### config.mk
export PLATFORM = ihp-sg13g2
export DESIGN_NAME = matmul_engine_flat
export DESIGN_NICKNAME = d
export VERILOG_FILES = /design/src/rtl/matmul_engine_if.sv /design/src/rtl/matmul_engine.sv /design/src/flat_wrapper.sv
export SDC_FILE = /design/constraint.sdc
export NUM_CORES = 1
export LEC_CHECK = 0
export BUFFER_PORTS_ARGS = -buffer_cell sg13g2_buf_2
export CAP_MARGIN = 10
export CORE_MARGIN = 20
export CORE_UTILIZATION = 36
export DETAILED_ROUTE_END_ITERATION = 6
export PLACE_DENSITY = 0.63
export SETUP_SLACK_MARGIN = 0.1
export SLEW_MARGIN = 40
export SYNTH_ARGS = -nofsm -noshare
export SYNTH_HDL_FRONTEND = slang
export SYNTH_SLANG_ARGS = --single-unit
### constraint.sdc
create_clock -name clock -period 7.53 [get_ports clock]
set_input_delay 0.753 -clock clock [delete_from_list [all_inputs] [get_ports clock]]
set_output_delay 0.753 -clock clock [all_outputs]
set_load 0.005 [all_outputs]
### src/rtl/matmul_engine_if.sv
// Memory-side bus of the matrix-multiply engine: controller status,
// A/B read ports, C write port and the engine's status flags.
interface matmul_engine_if #(
  parameter int unsigned N      = 3,
  parameter int unsigned DATA_W = 8,
  parameter int unsigned ADDR_W = 4
);
  localparam int unsigned ACC_W = 2 * DATA_W + $clog2(N);

  logic [1:0]        status;
  logic [ADDR_W-1:0] a_addr;
  logic [DATA_W-1:0] a_data;
  logic [ADDR_W-1:0] b_addr;
  logic [DATA_W-1:0] b_data;
  logic [ADDR_W-1:0] c_addr;
  logic [ACC_W-1:0]  c_data;
  logic              c_we;
  logic              busy;
  logic              process_finish;

  // Engine side: drives addresses, result and flags.
  modport master (
    input  status, a_data, b_data,
    output a_addr, b_addr, c_addr, c_data, c_we, busy, process_finish
  );

  // Memory/controller side.
  modport slave (
    output status, a_data, b_data,
    input  a_addr, b_addr, c_addr, c_data, c_we, busy, process_finish
  );
endinterface

### src/rtl/matmul_engine.sv
// Sequential N x N unsigned matrix multiplier, C = A * B.
// One MAC per READ/ACC pair, one C write per element; pausable via status.
module matmul_engine #(
  parameter int unsigned N      = 3,
  parameter int unsigned DATA_W = 8,
  parameter int unsigned ADDR_W = 4
) (
  input  logic            clock,
  input  logic            rst,
  matmul_engine_if.master bus
);
  localparam int unsigned ACC_W = 2 * DATA_W + $clog2(N);
  localparam int unsigned IDX_W = (N > 1) ? $clog2(N) : 1;
  localparam logic [IDX_W-1:0] LAST_IDX = IDX_W'(N - 1);

  typedef enum logic [2:0] {
    S_IDLE  = 3'd0,
    S_READ  = 3'd1,
    S_ACC   = 3'd2,
    S_WRITE = 3'd3,
    S_DONE  = 3'd4
  } state_e;

  state_e            state_q, state_d;
  logic [IDX_W-1:0]  i_q, i_d;
  logic [IDX_W-1:0]  j_q, j_d;
  logic [IDX_W-1:0]  k_q, k_d;
  logic [ACC_W-1:0]  acc_q, acc_d;
  logic [ADDR_W-1:0] a_addr_q, a_addr_d;
  logic [ADDR_W-1:0] b_addr_q, b_addr_d;
  logic [ADDR_W-1:0] c_addr_q, c_addr_d;
  logic [ACC_W-1:0]  c_data_q, c_data_d;
  logic              c_we_q, c_we_d;
  logic              busy_q, busy_d;
  logic              finish_q, finish_d;

  logic              run_c;
  logic [ACC_W-1:0]  prod_c;
  logic [IDX_W-1:0]  k_inc_c;

  // Row-major address of element (r, c).
  function automatic logic [ADDR_W-1:0] rc_addr(input logic [IDX_W-1:0] r,
                                                input logic [IDX_W-1:0] c);
    return ADDR_W'(r) * ADDR_W'(N) + ADDR_W'(c);
  endfunction

  // Operands are zero-extended first so the product is full ACC_W width.
  assign run_c   = (bus.status == 2'b01);
  assign prod_c  = ACC_W'(bus.a_data) * ACC_W'(bus.b_data);
  assign k_inc_c = k_q + IDX_W'(1);

  // Next-state, index, accumulator and output computation.
  always_comb begin
    state_d  = state_q;
    i_d      = i_q;
    j_d      = j_q;
    k_d      = k_q;
    acc_d    = acc_q;
    a_addr_d = a_addr_q;
    b_addr_d = b_addr_q;
    c_addr_d = c_addr_q;
    c_data_d = c_data_q;
    c_we_d   = 1'b0;

    unique case (state_q)
      S_IDLE: begin
        if (run_c) begin
          i_d      = '0;
          j_d      = '0;
          k_d      = '0;
          acc_d    = '0;
          a_addr_d = '0;
          b_addr_d = '0;
          state_d  = S_READ;
        end
      end

      // Addresses were loaded on entry; memory answers during ACC.
      S_READ: begin
        if (run_c) begin
          state_d = S_ACC;
        end
      end

      S_ACC: begin
        if (run_c) begin
          acc_d = acc_q + prod_c;
          if (k_q < LAST_IDX) begin
            k_d      = k_inc_c;
            a_addr_d = rc_addr(i_q, k_inc_c);
            b_addr_d = rc_addr(k_inc_c, j_q);
            state_d  = S_READ;
          end else begin
            state_d = S_WRITE;
          end
        end
      end

      S_WRITE: begin
        if (run_c) begin
          c_we_d   = 1'b1;
          c_addr_d = rc_addr(i_q, j_q);
          c_data_d = acc_q;
          acc_d    = '0;
          k_d      = '0;
          if (j_q < LAST_IDX) begin
            j_d = j_q + IDX_W'(1);
          end else begin
            j_d = '0;
            i_d = i_q + IDX_W'(1);
          end
          if ((i_q == LAST_IDX) && (j_q == LAST_IDX)) begin
            state_d = S_DONE;
          end else begin
            a_addr_d = rc_addr(i_d, '0);
            b_addr_d = rc_addr('0, j_d);
            state_d  = S_READ;
          end
        end
      end

      // Terminal until reset; status is ignored.
      S_DONE: begin
        state_d = S_DONE;
      end

      default: begin
        state_d = S_IDLE;
      end
    endcase

    busy_d   = (state_d == S_READ) || (state_d == S_ACC) || (state_d == S_WRITE);
    finish_d = (state_d == S_DONE);
  end

  // State and output registers with synchronous reset.
  always_ff @(posedge clock) begin
    if (rst) begin
      state_q  <= S_IDLE;
      i_q      <= '0;
      j_q      <= '0;
      k_q      <= '0;
      acc_q    <= '0;
      a_addr_q <= '0;
      b_addr_q <= '0;
      c_addr_q <= '0;
      c_data_q <= '0;
      c_we_q   <= 1'b0;
      busy_q   <= 1'b0;
      finish_q <= 1'b0;
    end else begin
      state_q  <= state_d;
      i_q      <= i_d;
      j_q      <= j_d;
      k_q      <= k_d;
      acc_q    <= acc_d;
      a_addr_q <= a_addr_d;
      b_addr_q <= b_addr_d;
      c_addr_q <= c_addr_d;
      c_data_q <= c_data_d;
      c_we_q   <= c_we_d;
      busy_q   <= busy_d;
      finish_q <= finish_d;
    end
  end

  assign bus.a_addr         = a_addr_q;
  assign bus.b_addr         = b_addr_q;
  assign bus.c_addr         = c_addr_q;
  assign bus.c_data         = c_data_q;
  assign bus.c_we           = c_we_q;
  assign bus.busy           = busy_q;
  assign bus.process_finish = finish_q;

endmodule

### src/flat_wrapper.sv
// flat-port wrapper written by rule: the top's interface ports become plain ports
module matmul_engine_flat 
#(
  parameter int unsigned N      = 3,
  parameter int unsigned DATA_W = 8,
  parameter int unsigned ADDR_W = 4
)
  (clock, rst, bus_status, bus_a_data, bus_b_data, bus_a_addr, bus_b_addr, bus_c_addr, bus_c_data, bus_c_we, bus_busy, bus_process_finish);
  matmul_engine_if #(.N(N), .DATA_W(DATA_W), .ADDR_W(ADDR_W)) bus_i ();
  input  logic clock;
  input  logic rst;
  input wire logic [$bits(bus_i.status)-1:0] bus_status;
  input wire logic [$bits(bus_i.a_data)-1:0] bus_a_data;
  input wire logic [$bits(bus_i.b_data)-1:0] bus_b_data;
  output wire logic [$bits(bus_i.a_addr)-1:0] bus_a_addr;
  output wire logic [$bits(bus_i.b_addr)-1:0] bus_b_addr;
  output wire logic [$bits(bus_i.c_addr)-1:0] bus_c_addr;
  output wire logic [$bits(bus_i.c_data)-1:0] bus_c_data;
  output wire logic [$bits(bus_i.c_we)-1:0] bus_c_we;
  output wire logic [$bits(bus_i.busy)-1:0] bus_busy;
  output wire logic [$bits(bus_i.process_finish)-1:0] bus_process_finish;
  assign bus_i.status = bus_status;
  assign bus_i.a_data = bus_a_data;
  assign bus_i.b_data = bus_b_data;
  assign bus_a_addr = bus_i.a_addr;
  assign bus_b_addr = bus_i.b_addr;
  assign bus_c_addr = bus_i.c_addr;
  assign bus_c_data = bus_i.c_data;
  assign bus_c_we = bus_i.c_we;
  assign bus_busy = bus_i.busy;
  assign bus_process_finish = bus_i.process_finish;
  matmul_engine #(.N(N), .DATA_W(DATA_W), .ADDR_W(ADDR_W)) u_core (.clock(clock), .rst(rst), .bus(bus_i));
endmodule
* Word-level counts from Yosys, hierarchy flattened
Index checks and enable logic that the tools add are counted.
** Word-level totals
- Output and inout port bits :: 33
- Bits in registers :: 60
- Input port bits :: 20
- Logic and storage cells :: 91
** Operators by class
- Reductions and logical operators :: 14
- Equality and inequality tests :: 17
- Mux-type cells :: 34
- Order comparisons :: 2
- Bitwise logic cells :: 1
- Add/sub/neg operators :: 7
- Multiply operators :: 4
** Operator list (number)
- $mux 18 :: 2
- $mux 4 :: 9
- $pmux 18 s2 :: 1
- $pmux 4 s3 :: 2
- $mux 2 :: 10
- $add 18x16->18 :: 1
- $mul 8x8->16 :: 1
- $mux 3 :: 5
- $pmux 3 s5 :: 1
- $add 4x2->4 :: 3
- $eq 3x2->1 const B :: 4
- $mul 2x2->4 const B :: 3
- $pmux 2 s2 :: 3
- $ne 2x1->1 const B :: 5
- $add 2x1->2 const B :: 3
- $eq 3x1->1 const B :: 2
- $eq 3x3->1 const B :: 2
- $reduce_and 3->1 :: 2
- $reduce_and 6->1 :: 1
- $eq 2x2->1 const B :: 2
- $lt 2x2->1 const B :: 2
- $reduce_and 4->1 :: 1
- $reduce_bool 2->1 :: 2
- $reduce_or 2->1 :: 2
- other kinds (9) :: 10

* Logic depth before layout (Yosys ltp)
Gate-level depths: netlist of the first run.
- Word-level depth :: 8
- Mapped depth :: 19
- Depth with buffers taken out :: 15

* Least setup slack after synthesis of the first run
Ideal clock, no wire load.
- Path type :: input to register
- Start :: in bus_b_data[3]
- End :: reg u_core.acc_q[17]
- Setup slack :: 4.407 ns
- Stages :: 16
- Arrival time :: 3.001 ns
- Path buffers :: 1
- Data required time :: 7.408 ns
- Cells stage by stage :: buf_8 > nand2_2 > xnor2_1 > xnor2_1 > xnor2_1 > xnor2_1 > mux2_1 > nor4_2 > nor3_2 > o21ai_1 > nand4_1 > and2_1 > a221oi_1 > o21ai_1 > nor3_1 > mux2_1
** Between the ends
- Word-level cells in the longest chain between the ends :: 4
** RTL lines
- from (decl) :: line flat_wrapper.sv:14 : input wire logic [$bits(bus_i.b_data)-1:0] bus_b_data;
- $mul 8x8->16 :: line matmul_engine.sv:49 : assign prod_c = ACC_W'(bus.a_data) * ACC_W'(bus.b_data);
- $add 18x16->18 :: line matmul_engine.sv:87 : acc_d = acc_q + prod_c;
- $mux 18 :: line matmul_engine.sv:86 : if (run_c) begin
- $pmux 18 s2 :: line matmul_engine.sv:65 : unique case (state_q)
- to (signal assigned) :: line matmul_engine.sv:143 : acc_q <= '0;
- to (signal assigned) :: line matmul_engine.sv:156 : acc_q <= acc_d;
- to (decl) :: line matmul_engine.sv:28 : logic [ACC_W-1:0] acc_q, acc_d;
No other way between the ends. The select of a mux whose other input is x is not followed.
A chain may end at the register's enable or synchronous reset.

* Final worst setup path of the first run
Ends and elaborated chain as after synthesis.

==> results.py, run 1 <==
metrics = {
    "run_status": {
        "status": "finished with violations",
        "violations": "max-fanout violations",
    },
    "synthesis": {
        "synth-main-ff-cell": "dfrbpq_1",
        "syn_avg_cell_area_um2": 12.38,
        "synthTopCellsByArea": "dfrbpq_1 25%, xnor2_1 12%, nand2_1 9.1%",
        "ys_warn_count": 1,
        "ys_types": 34,
        "synth_top_cell_area_share": 0.2451,
        "synth_cells": 953,
        "synth_area_um2": 11790,
        "synthMostInstantiatedCell": "nand2_1",
        "yosys-top-cells-count": "148 x nand2_1, 98 x xnor2_1, 94 x nor2_1",
        "ys_ff_latch": 59,
        "synth.largest_area_cell": "dfrbpq_1",
        "yosysSeqAreaShare": 0.2451,
    },
    "route": {
        "metal2_length_um": 11740,
        "wl_metal3_um": 9852,
        "drtIter0Drc": 346,
        "drtPass1Iterations": 5,
        "drcViolationCount": 0,
        "wl_metal4_um": 507,
        "num_vias": 6254,
        "postRouteAntennaNets": 0,
        "routed_wl_um": 22100,
        "vias_per_cell": 5.878,
        "wire_per_inst_um": 20.77,
    },
    "timing": {
        "drv_fanout": 1,
        "slew_viol_final": 0,
        "rsz0062_at_grt": "false",
        "hold_violations": 0,
        "min_period_over_period": 0.4775,
        "holdWs_ns": 0.2837,
        "worst_pin_slew_ns": 0.4242,
        "setup_tns_ns": 0,
        "slew_headroom": 0.8308,
        "setup_ws_ns": 3.934,
        "setup_violations": 0,
        "finalWorstPathRequiredPeriod_ns": 3.596,
        "skew_ns": 0.01275,
        "fmaxAchievable_mhz": 278.1,
    },
    "clock_tree": {
        "cts.htree.levels": 4,
        "cts_hold_buf": 0,
        "cts.clk_slew.worst_paths_ns": 0.03,
        "cts_root_buffer": "buf_8",
        "cts_tree": "built",
        "cts_buffers": 17,
        "cts.sinks": 59,
        "cts_buffer_depth": 2,
        "cts_resized": 0,
        "postCtsSetupBuffers": 0,
        "clkLatencyLatePin_ns": 0.30,
    },
    "final_layout": {
        "fin_util": 0.4049,
        "design_area_um2": 12980,
        "final_cells": 1064,
        "area_growth_pct": 10.09,
        "antenna_cells": 0,
        "layout-drive-gt1-share": 0.07237,
        "num-nets-final": 1081,
    },
    "power_and_ir_drop": {
        "power_density_nw_per_um2": 91.94,
        "vdd_drop_max_uv": 1123,
        "p_total_mw": 1.194,
        "p_leak_nw": 1237,
    },
    "worst_hold_path": {
        "hold_class": "reg2reg",
        "min_from": "u_core.acc_q[16]",
    },
    "worst_setup_path": {
        "crit_required_ns": 7.71,
        "startpoint": "bus_b_data[3]",
        "cp-start-kind": "input port",
        "path_class": "in2reg",
        "worstPathArrival_ns": 3.77,
        "critPathTopFamily": "compound AO/OA/AOI/OAI gates",
        "slowest_stage": "o21ai_1",
        "worstPathMaxFanout": 8,
        "worstPathBufferInverterCount": 3,
        "worstReg2RegStart": "u_core.acc_q[5]",
        "worstSetupEndpointType": "register",
        "crit_chain": "buf_2, buf_1, buf_1, a22oi_1, o21ai_1, xor2_1, xnor2_1, a21oi_1, a21o_1, nor4_2, nor3_2, o21ai_1, nand4_1, and2_1, a221oi_1, a21oi_1, nor3_1, mux2_1",
        "slowest_delay_ns": 0.30,
    },
    "die": {
        "taps": 0,
        "placementRows": 47,
        "initial_utilization": 0.3678,
        "ioPinCount": 53,
        "core_um2": 32060,
        "dieArea_um2": 48840,
        "die_h_um": 221.0,
        "die_w_um": 221.0,
    },
    "place": {
        "dp_slack_ns": 3.645,
        "place_congestion": 0.4897,
        "place_area_um2": 12210,
        "port_buffers": 52,
        "dp.cells": 1042,
        "hpwlAfterDp_um": 18130,
    },
    "flow_run": {
        "max_cap_violations": 0,
    },
    "global_routing": {
        "grt_overflow": 0,
        "grt_pass1_vias": 6145,
        "grt_first_pass_wirelength_um": 35680,
        "antenna_found_initial": 0,
        "grt_max_degree": 17,
        "grt_usage": 0.06052,
    },
}
-- final timing paths --
check | to | slack (ns) | cells past startpoint
setup / recovery | u_core.acc_q[17] | 3.93 | 18
setup reg to reg | u_core.acc_q[17] | 4.70 | 15
hold reg to reg | u_core.bus.c_data[16] | 0.28 | 2
hold / removal | u_core.bus.c_data[16] | 0.28 | 2
-- per-layer routing --
metal   vias to the layer above  GRT usage  part of all wire
Metal4                        0  0.0003636             0.023
Metal2                     2764     0.1476              0.53
Metal1                     3395          -                 -
Metal5                        -          0                 0
Metal3                       95    0.09923              0.45
-- cells in the final DEF, fill, tap and decap left out, drive strengths merged --
cell type	count
and4	1
nor2b	18
inv	41
xnor2	98
a221oi	14
mux2	12
nand2	153
xor2	31
and3	5
nand3	16
nand4	19
a22oi	46
nand2b	18
tiehi	59
or3	6
nand3b	8
a21oi	78
buf	131
nor3	20
or2	25
dfrbpq	59
o21ai	71
a21o	19
and2	18
nor4	4
nor2	94
-- worst register-to-register path, stage by stage, from the launching register on --
cell and delay, ns:
dfrbpq_1 0.25, inv_1 0.06, o21ai_1 0.23, xor2_1 0.22, xnor2_1 0.21, a21oi_1 0.07, a21o_1 0.15, nor4_2 0.25
nor3_2 0.09, o21ai_1 0.14, nand4_1 0.18, and2_1 0.13, a221oi_1 0.27, a21oi_1 0.14, nor3_1 0.14, mux2_1 0.18
-- layout make-up --
| cell class | instances | area (um2) |
|---|---|---|
| Timing Repair Buffer | 114 | 921.7 |
| Clock buffer | 17 | 749.3 |
| Clock inverter | 5 | 27.22 |
| Fill cell | 2111 | 19080 |
| Multi-Input combinational cell | 774 | 7771 |
| Tie cell | 59 | 428.2 |
| Sequential cell | 59 | 2890 |
| Inverter | 36 | 196.0 |
-- power by group --
part / internal [mW] / switching, mW
Combinational: 0.138 / 0.191
Clock: 0.319 / 0.116
Sequential: 0.427 / 0.00135
-- flip-flops by register name, indices dropped and copies added, names as in the netlist --
register                   count
u_core.acc_q                  18
u_core.bus.a_addr              4
u_core.bus.b_addr              4
u_core.bus.busy                1
u_core.bus.c_addr              4
u_core.bus.c_data             18
u_core.bus.c_we                1
u_core.bus.process_finish      1
u_core.i_q                     2
u_core.j_q                     2
u_core.k_q                     2
u_core.state_q                 2
-- cells by family after synthesis --
logic type / share of synthesized area
AO/OA/AOI/OAI: 0.1951
XOR/XNOR: 0.1588
buffers and inverters: 0.09540
flip-flops: 0.2451
multiplexers: 0.01846
other: 0.0006155
AND/OR/NAND/NOR: 0.2865
Power figures use the tool's default switching activity.
==> run 2: changes to the inputs <==
--- a/config.mk
+++ b/config.mk
@@ -10,7 +10,7 @@
 export CORE_MARGIN = 20
 export CORE_UTILIZATION = 36
 export DETAILED_ROUTE_END_ITERATION = 6
-export PLACE_DENSITY = 0.63
+export PLACE_DENSITY = 0.65
 export SETUP_SLACK_MARGIN = 0.1
 export SLEW_MARGIN = 40
 export SYNTH_ARGS = -nofsm -noshare
==> constraint.sdc (replaced) <==
create_clock -name clock -period 3.3 [get_ports clock]
set_input_delay 0.33 -clock clock [delete_from_list [all_inputs] [get_ports clock]]
set_output_delay 0.33 -clock clock [all_outputs]
set_load 0.005 [all_outputs]
==> results.py, run 2 (synthesis results as in run 1) <==
metrics = {
    "route": {
        "highest_layer": "Metal4",
        "metal2_length_um": 11990,
        "drtPass1Iterations": 4,
        "drtIter0Drc": 219,
        "drcViolationCount": 0,
        "routed_wl_um": 22160,
        "wire_per_inst_um": 20.39,
        "wl_metal4_um": 596,
        "vias_per_cell": 5.836,
        "postRouteAntennaNets": 0,
        "wl_metal3_um": 9578,
        "num_vias": 6344,
    },
    "clock_tree": {
        "cts_buffer_depth": 2,
        "postCtsSetupBuffers": 0,
        "cts_resized": 0,
        "cts_root_buffer": "buf_8",
        "cts.sinks": 59,
        "cts_buffers": 17,
        "clkLatencyLatePin_ns": 0.29,
        "cts_hold_buf": 0,
        "cts.clk_slew.worst_paths_ns": 0.03,
        "cts_tree": "built",
        "cts.htree.levels": 4,
    },
    "timing": {
        "worst_pin_slew_ns": 0.4167,
        "slew_headroom": 0.8338,
        "min_period_over_period": 0.8849,
        "drv_fanout": 1,
        "slew_viol_final": 0,
        "hold_violations": 0,
        "finalWorstPathRequiredPeriod_ns": 2.920,
        "skew_ns": 0.008377,
        "setup_ws_ns": 0.3797,
        "setup_violations": 0,
        "setup_tns_ns": 0,
        "fmaxAchievable_mhz": 342.4,
        "rsz0062_at_grt": "false",
    },
    "die": {
        "placementRows": 47,
        "dieArea_um2": 48840,
        "die_w_um": 221.0,
        "taps": 0,
        "ioPinCount": 53,
        "die_h_um": 221.0,
        "core_um2": 32060,
        "initial_utilization": 0.3678,
    },
    "worst_hold_path": {
        "worstHoldPathCells": 2,
        "hold_class": "in2reg",
        "min_from": "rst",
        "hold_path_end": "u_core.bus.c_data[17]",
    },
    "worst_setup_path": {
        "cp-start-kind": "input port",
        "worstPathMaxFanout": 8,
        "crit_required_ns": 3.47,
        "worstReg2RegEnd": "u_core.acc_q[17]",
        "path_class": "in2reg",
        "r2r_setup_slack_ns": 0.59,
        "worstSetupEndpointType": "register",
        "worstPathArrival_ns": 3.09,
        "r2r_cells": 15,
        "worstReg2RegStart": "u_core.acc_q[1]",
    },
    "power_and_ir_drop": {
        "switching_share": 0.2577,
        "p_switching_uw": 703.5,
        "vdd_drop_max_uv": 19090,
        "p_seq_frac": 0.358,
        "intPower_mw": 2.025,
        "p_total_mw": 2.729,
        "p_clk_frac": 0.364,
        "p_leak_nw": 1229,
        "power_density_nw_per_um2": 207.2,
        "comb_power_share": 0.278,
    },
    "global_routing": {
        "grt_overflow": 0,
        "grt_pass1_vias": 6242,
        "grt_first_pass_wirelength_um": 36190,
        "grt_usage": 0.06085,
        "grt_max_degree": 17,
        "antenna_found_initial": 0,
    },
    "final_layout": {
        "num-nets-final": 1104,
        "layout-drive-gt1-share": 0.07820,
        "fin_util": 0.4108,
        "n_fill_cell": 2090,
        "area_growth_pct": 11.68,
        "mostFrequentLayoutCell": "nand2_1",
        "final_cell_mix": "148 x nand2_1, 98 x xnor2_1, 94 x nor2_1, 77 x a21oi_1, 77 x buf_1",
        "antenna_cells": 0,
    },
    "flow_run": {
        "max_cap_violations": 0,
    },
    "place": {
        "port_buffers": 52,
        "dp_slack_ns": 0.1052,
        "place_congestion": 0.4803,
        "hpwlAfterDp_um": 18430,
    },
    "run_status": {
        "violations": "max-fanout violations",
        "status": "finished with violations",
    },
}
==> run 2: cell count changes in the layout (fill, tap and decap cells not counted) <==
cell,delta
buf_1,+15
buf_2,+7
buf_4,+1
==> run 2: worst max-delay path by stage <==
stage / depth (start not counted) / endpoint / slack [ns] / from
floorplan: 16 / u_core.acc_q[17] / 0.60 / bus_b_data[3]
global placement: 17 / u_core.acc_q[17] / 0.18 / bus_b_data[4]
detailed placement: 17 / u_core.acc_q[17] / 0.11 / bus_a_data[4]
CTS: 17 / u_core.acc_q[17] / 0.41 / bus_a_data[4]
global route: 17 / u_core.acc_q[17] / 0.11 / bus_a_data[4]
finish: 17 / u_core.acc_q[17] / 0.38 / bus_a_data[4]
==> run 2: power by group through the flow <==
| stage | combinational (mW) | clock [mW] | sequential, mW |
|---|---|---|---|
| 2_1_floorplan | 0.649 | 0 | 0.983 |
| 3_3_place_gp | 0.743 | 0 | 0.985 |
| 3_5_place_dp | 0.755 | 0 | 0.985 |
| 4_1_cts | 0.757 | 1.01 | 0.977 |
| 5_1_grt | 0.848 | 1.04 | 0.977 |
| 6_report | 0.759 | 0.994 | 0.977 |
==> run 2: layer usage <==
metal	vias to the layer above	global-route usage
Metal1	3438	-
Metal2	2790	0.1537
Metal3	116	0.09597
Metal4	0	0
Metal5	-	0
==> run 2: layout make-up <==
class / count / area [um2] / share of cell area
clock buffer: 17 / 749.3 / 0.05690
clock inverter: 5 / 27.22 / 0.002066
inverter: 36 / 196.0 / 0.01488
multi-input combinational: 774 / 7771 / 0.5900
sequential: 59 / 2890 / 0.2195
tie: 59 / 428.2 / 0.03251
timing repair buffer: 137 / 1109 / 0.08417
==> run 2: per-stage QoR <==
step           std cells  cell area (um2)  hold slack [ns]
2_1_floorplan       1011            12210           0.2731
3_3_place_gp        1065            12390           0.2843
3_5_place_dp        1065            12390           0.2931
4_1_cts             1087            13170           0.1915
5_1_grt             1087            13170           0.1975
6_report            1087            13170           0.2062
==> run 2: critical path, stage by stage <==
cell      delay (ns)
buf_2           0.09
buf_1           0.17
nand4_1         0.16
a21oi_2         0.13
xor2_1          0.14
xnor2_1         0.19
xnor2_1         0.19
xor2_1          0.15
a21oi_1         0.10
a221oi_1        0.14
nand2b_1        0.18
a221oi_1        0.25
nor4_1          0.10
a221oi_1        0.30
a21oi_1         0.13
nor3_1          0.14
mux2_1          0.19
==> run 3: changes to the inputs <==
--- a/config.mk
+++ b/config.mk
@@ -10,7 +10,7 @@
 export CORE_MARGIN = 20
 export CORE_UTILIZATION = 36
 export DETAILED_ROUTE_END_ITERATION = 6
-export PLACE_DENSITY = 0.65
+export PLACE_DENSITY = 0.63
 export SETUP_SLACK_MARGIN = 0.1
 export SLEW_MARGIN = 40
 export SYNTH_ARGS = -nofsm -noshare
==> constraint.sdc (replaced) <==
create_clock -name clock -period 3.75 [get_ports clock]
set_input_delay 0.375 -clock clock [delete_from_list [all_inputs] [get_ports clock]]
set_output_delay 0.375 -clock clock [all_outputs]
set_load 0.005 [all_outputs]
==> results.py, run 3 (synthesis results as in run 1) <==
metrics = {
    "global_routing": {
        "grt_overflow": 0,
        "grt_first_pass_wirelength_um": 35370,
        "grt_max_degree": 17,
        "antenna_found_initial": 0,
        "grt_usage": 0.05962,
        "grt_pass1_vias": 6223,
    },
    "worst_setup_path": {
        "crit_chain": "buf_2, buf_1, a22oi_1, o21ai_1, xor2_1, xnor2_1, nor2_1, mux2_1, nor4_2, nor3_2, o21ai_1, nand4_1, and2_1, a221oi_1, a21oi_1, nor3_1, mux2_1",
        "path_class": "in2reg",
        "worstPathArrival_ns": 3.19,
        "worstSetupEndpointType": "register",
        "worstReg2RegEnd": "u_core.acc_q[17]",
        "worstPathMaxFanout": 8,
        "r2r_setup_slack_ns": 0.97,
        "crit_required_ns": 3.92,
        "cp-start-kind": "input port",
        "slowest_delay_ns": 0.29,
        "slowest_stage": "o21ai_1",
        "r2r_cells": 15,
        "worstReg2RegStart": "u_core.acc_q[5]",
    },
    "place": {
        "port_buffers": 52,
        "place_congestion": 0.4852,
        "hpwlAfterDp_um": 17690,
        "place_area_um2": 12230,
        "dp_slack_ns": 0.4605,
    },
    "final_layout": {
        "layout-drive-gt1-share": 0.07404,
        "antenna_cells": 0,
        "final_cell_mix": "148 x nand2_1, 98 x xnor2_1, 94 x nor2_1, 77 x a21oi_1, 71 x o21ai_1",
        "fin_util": 0.4057,
        "num-nets-final": 1084,
        "area_growth_pct": 10.31,
        "design_area_um2": 13010,
        "mostFrequentLayoutCell": "nand2_1",
        "n_fill_cell": 2122,
    },
    "power_and_ir_drop": {
        "p_seq_frac": 0.360,
        "p_leak_nw": 1234,
        "p_clk_frac": 0.365,
        "intPower_mw": 1.775,
        "p_total_mw": 2.388,
        "comb_power_share": 0.275,
        "vdd_drop_max_uv": 6733,
        "switching_share": 0.2562,
        "power_density_nw_per_um2": 183.5,
        "p_switching_uw": 611.7,
    },
    "worst_hold_path": {
        "hold_path_end": "u_core.bus.a_addr[2]",
        "hold_class": "in2reg",
        "min_from": "rst",
        "worstHoldPathCells": 2,
    },
    "die": {
        "taps": 0,
        "dieArea_um2": 48840,
        "die_h_um": 221.0,
        "core_um2": 32060,
        "ioPinCount": 53,
        "initial_utilization": 0.3678,
        "die_w_um": 221.0,
        "placementRows": 47,
    },
    "clock_tree": {
        "cts.htree.levels": 4,
        "clkLatencyLatePin_ns": 0.29,
        "postCtsSetupBuffers": 0,
        "cts.clk_slew.worst_paths_ns": 0.03,
        "cts_tree": "built",
        "cts_hold_buf": 0,
        "cts_root_buffer": "buf_8",
        "cts.sinks": 59,
        "cts_buffer_depth": 2,
        "cts_buffers": 17,
        "cts_resized": 0,
    },
    "route": {
        "drtPass1Iterations": 4,
        "drtIter0Drc": 267,
        "num_vias": 6258,
        "routed_wl_um": 21620,
        "drcViolationCount": 0,
        "wire_per_inst_um": 20.26,
        "postRouteAntennaNets": 0,
        "vias_per_cell": 5.865,
    },
    "timing": {
        "min_period_over_period": 0.8047,
        "hold_violations": 0,
        "finalWorstPathRequiredPeriod_ns": 3.017,
        "skew_ns": 0.004808,
        "slew_headroom": 0.8274,
        "rsz0062_at_grt": "false",
        "drv_fanout": 1,
        "setup_tns_ns": 0,
        "setup_violations": 0,
        "fmaxAchievable_mhz": 331.4,
        "slew_viol_final": 0,
        "worst_pin_slew_ns": 0.4329,
        "setup_ws_ns": 0.7325,
    },
    "run_status": {
        "violations": "max-fanout violations",
        "status": "finished with violations",
    },
    "flow_run": {
        "max_cap_violations": 0,
    },
}
==> run 3: cell types whose count changed in the layout (fill, tap and decap cells not counted), sizes merged <==
cell,before,now
buf,154,134
==> run 3: worst max-delay path: cells and delay by family <==
kind	cells	cell delay, ns
compound gates	5	0.93
xor+xnor	2	0.43
buf+inv	2	0.27
mux	2	0.32
simple gates	6	0.86
==> run 3: power groups by stage <==
stage	Clock [mW]	Sequential (mW)	Combinational, mW
after CTS	0.887	0.860	0.654
after floorplan	0	0.865	0.572
after detailed placement	0	0.867	0.652
after global placement	0	0.867	0.643
final	0.872	0.860	0.656
after global routing	0.918	0.860	0.732
==> run 3: final cells by class <==
class,count,area [um2],share of cell area
sequential,59,2890,0.2222
clock inverter,5,27.22,0.002092
tie,59,428.2,0.03292
clock buffer,17,749.3,0.05760
timing repair buffer,117,947.1,0.07280
inverter,36,196.0,0.01506
multi-input combinational,774,7771,0.5974
==> run 3: per-layer routing <==
metal | GRT usage | wire length, um
Metal2 | 0.1415 | 11390
Metal3 | 0.1011 | 9868
Metal4 | 0 | 364
Metal5 | 0 | 0
==> run 3: stage by stage <==
stage	hold slack, ns	std cells
after floorplan	0.2731	1011
after global routing	0.2692	1067
after CTS	0.2727	1067
final	0.2814	1067
after detailed placement	0.2887	1045
after global placement	0.2840	1045
==> run 3: worst max path at each step <==
| stage | startpoint | end | slack, ns | depth (start not counted) |
|---|---|---|---|---|
| 2_1_floorplan | bus_b_data[3] | u_core.acc_q[17] | 1.00 | 16 |
| 3_3_place_gp | bus_b_data[3] | u_core.acc_q[17] | 0.51 | 17 |
| 3_5_place_dp | bus_b_data[3] | u_core.acc_q[17] | 0.46 | 17 |
| 4_1_cts | bus_b_data[3] | u_core.acc_q[17] | 0.75 | 17 |
| 5_1_grt | bus_b_data[3] | u_core.acc_q[17] | 0.45 | 17 |
| 6_report | bus_b_data[3] | u_core.acc_q[17] | 0.73 | 17 |
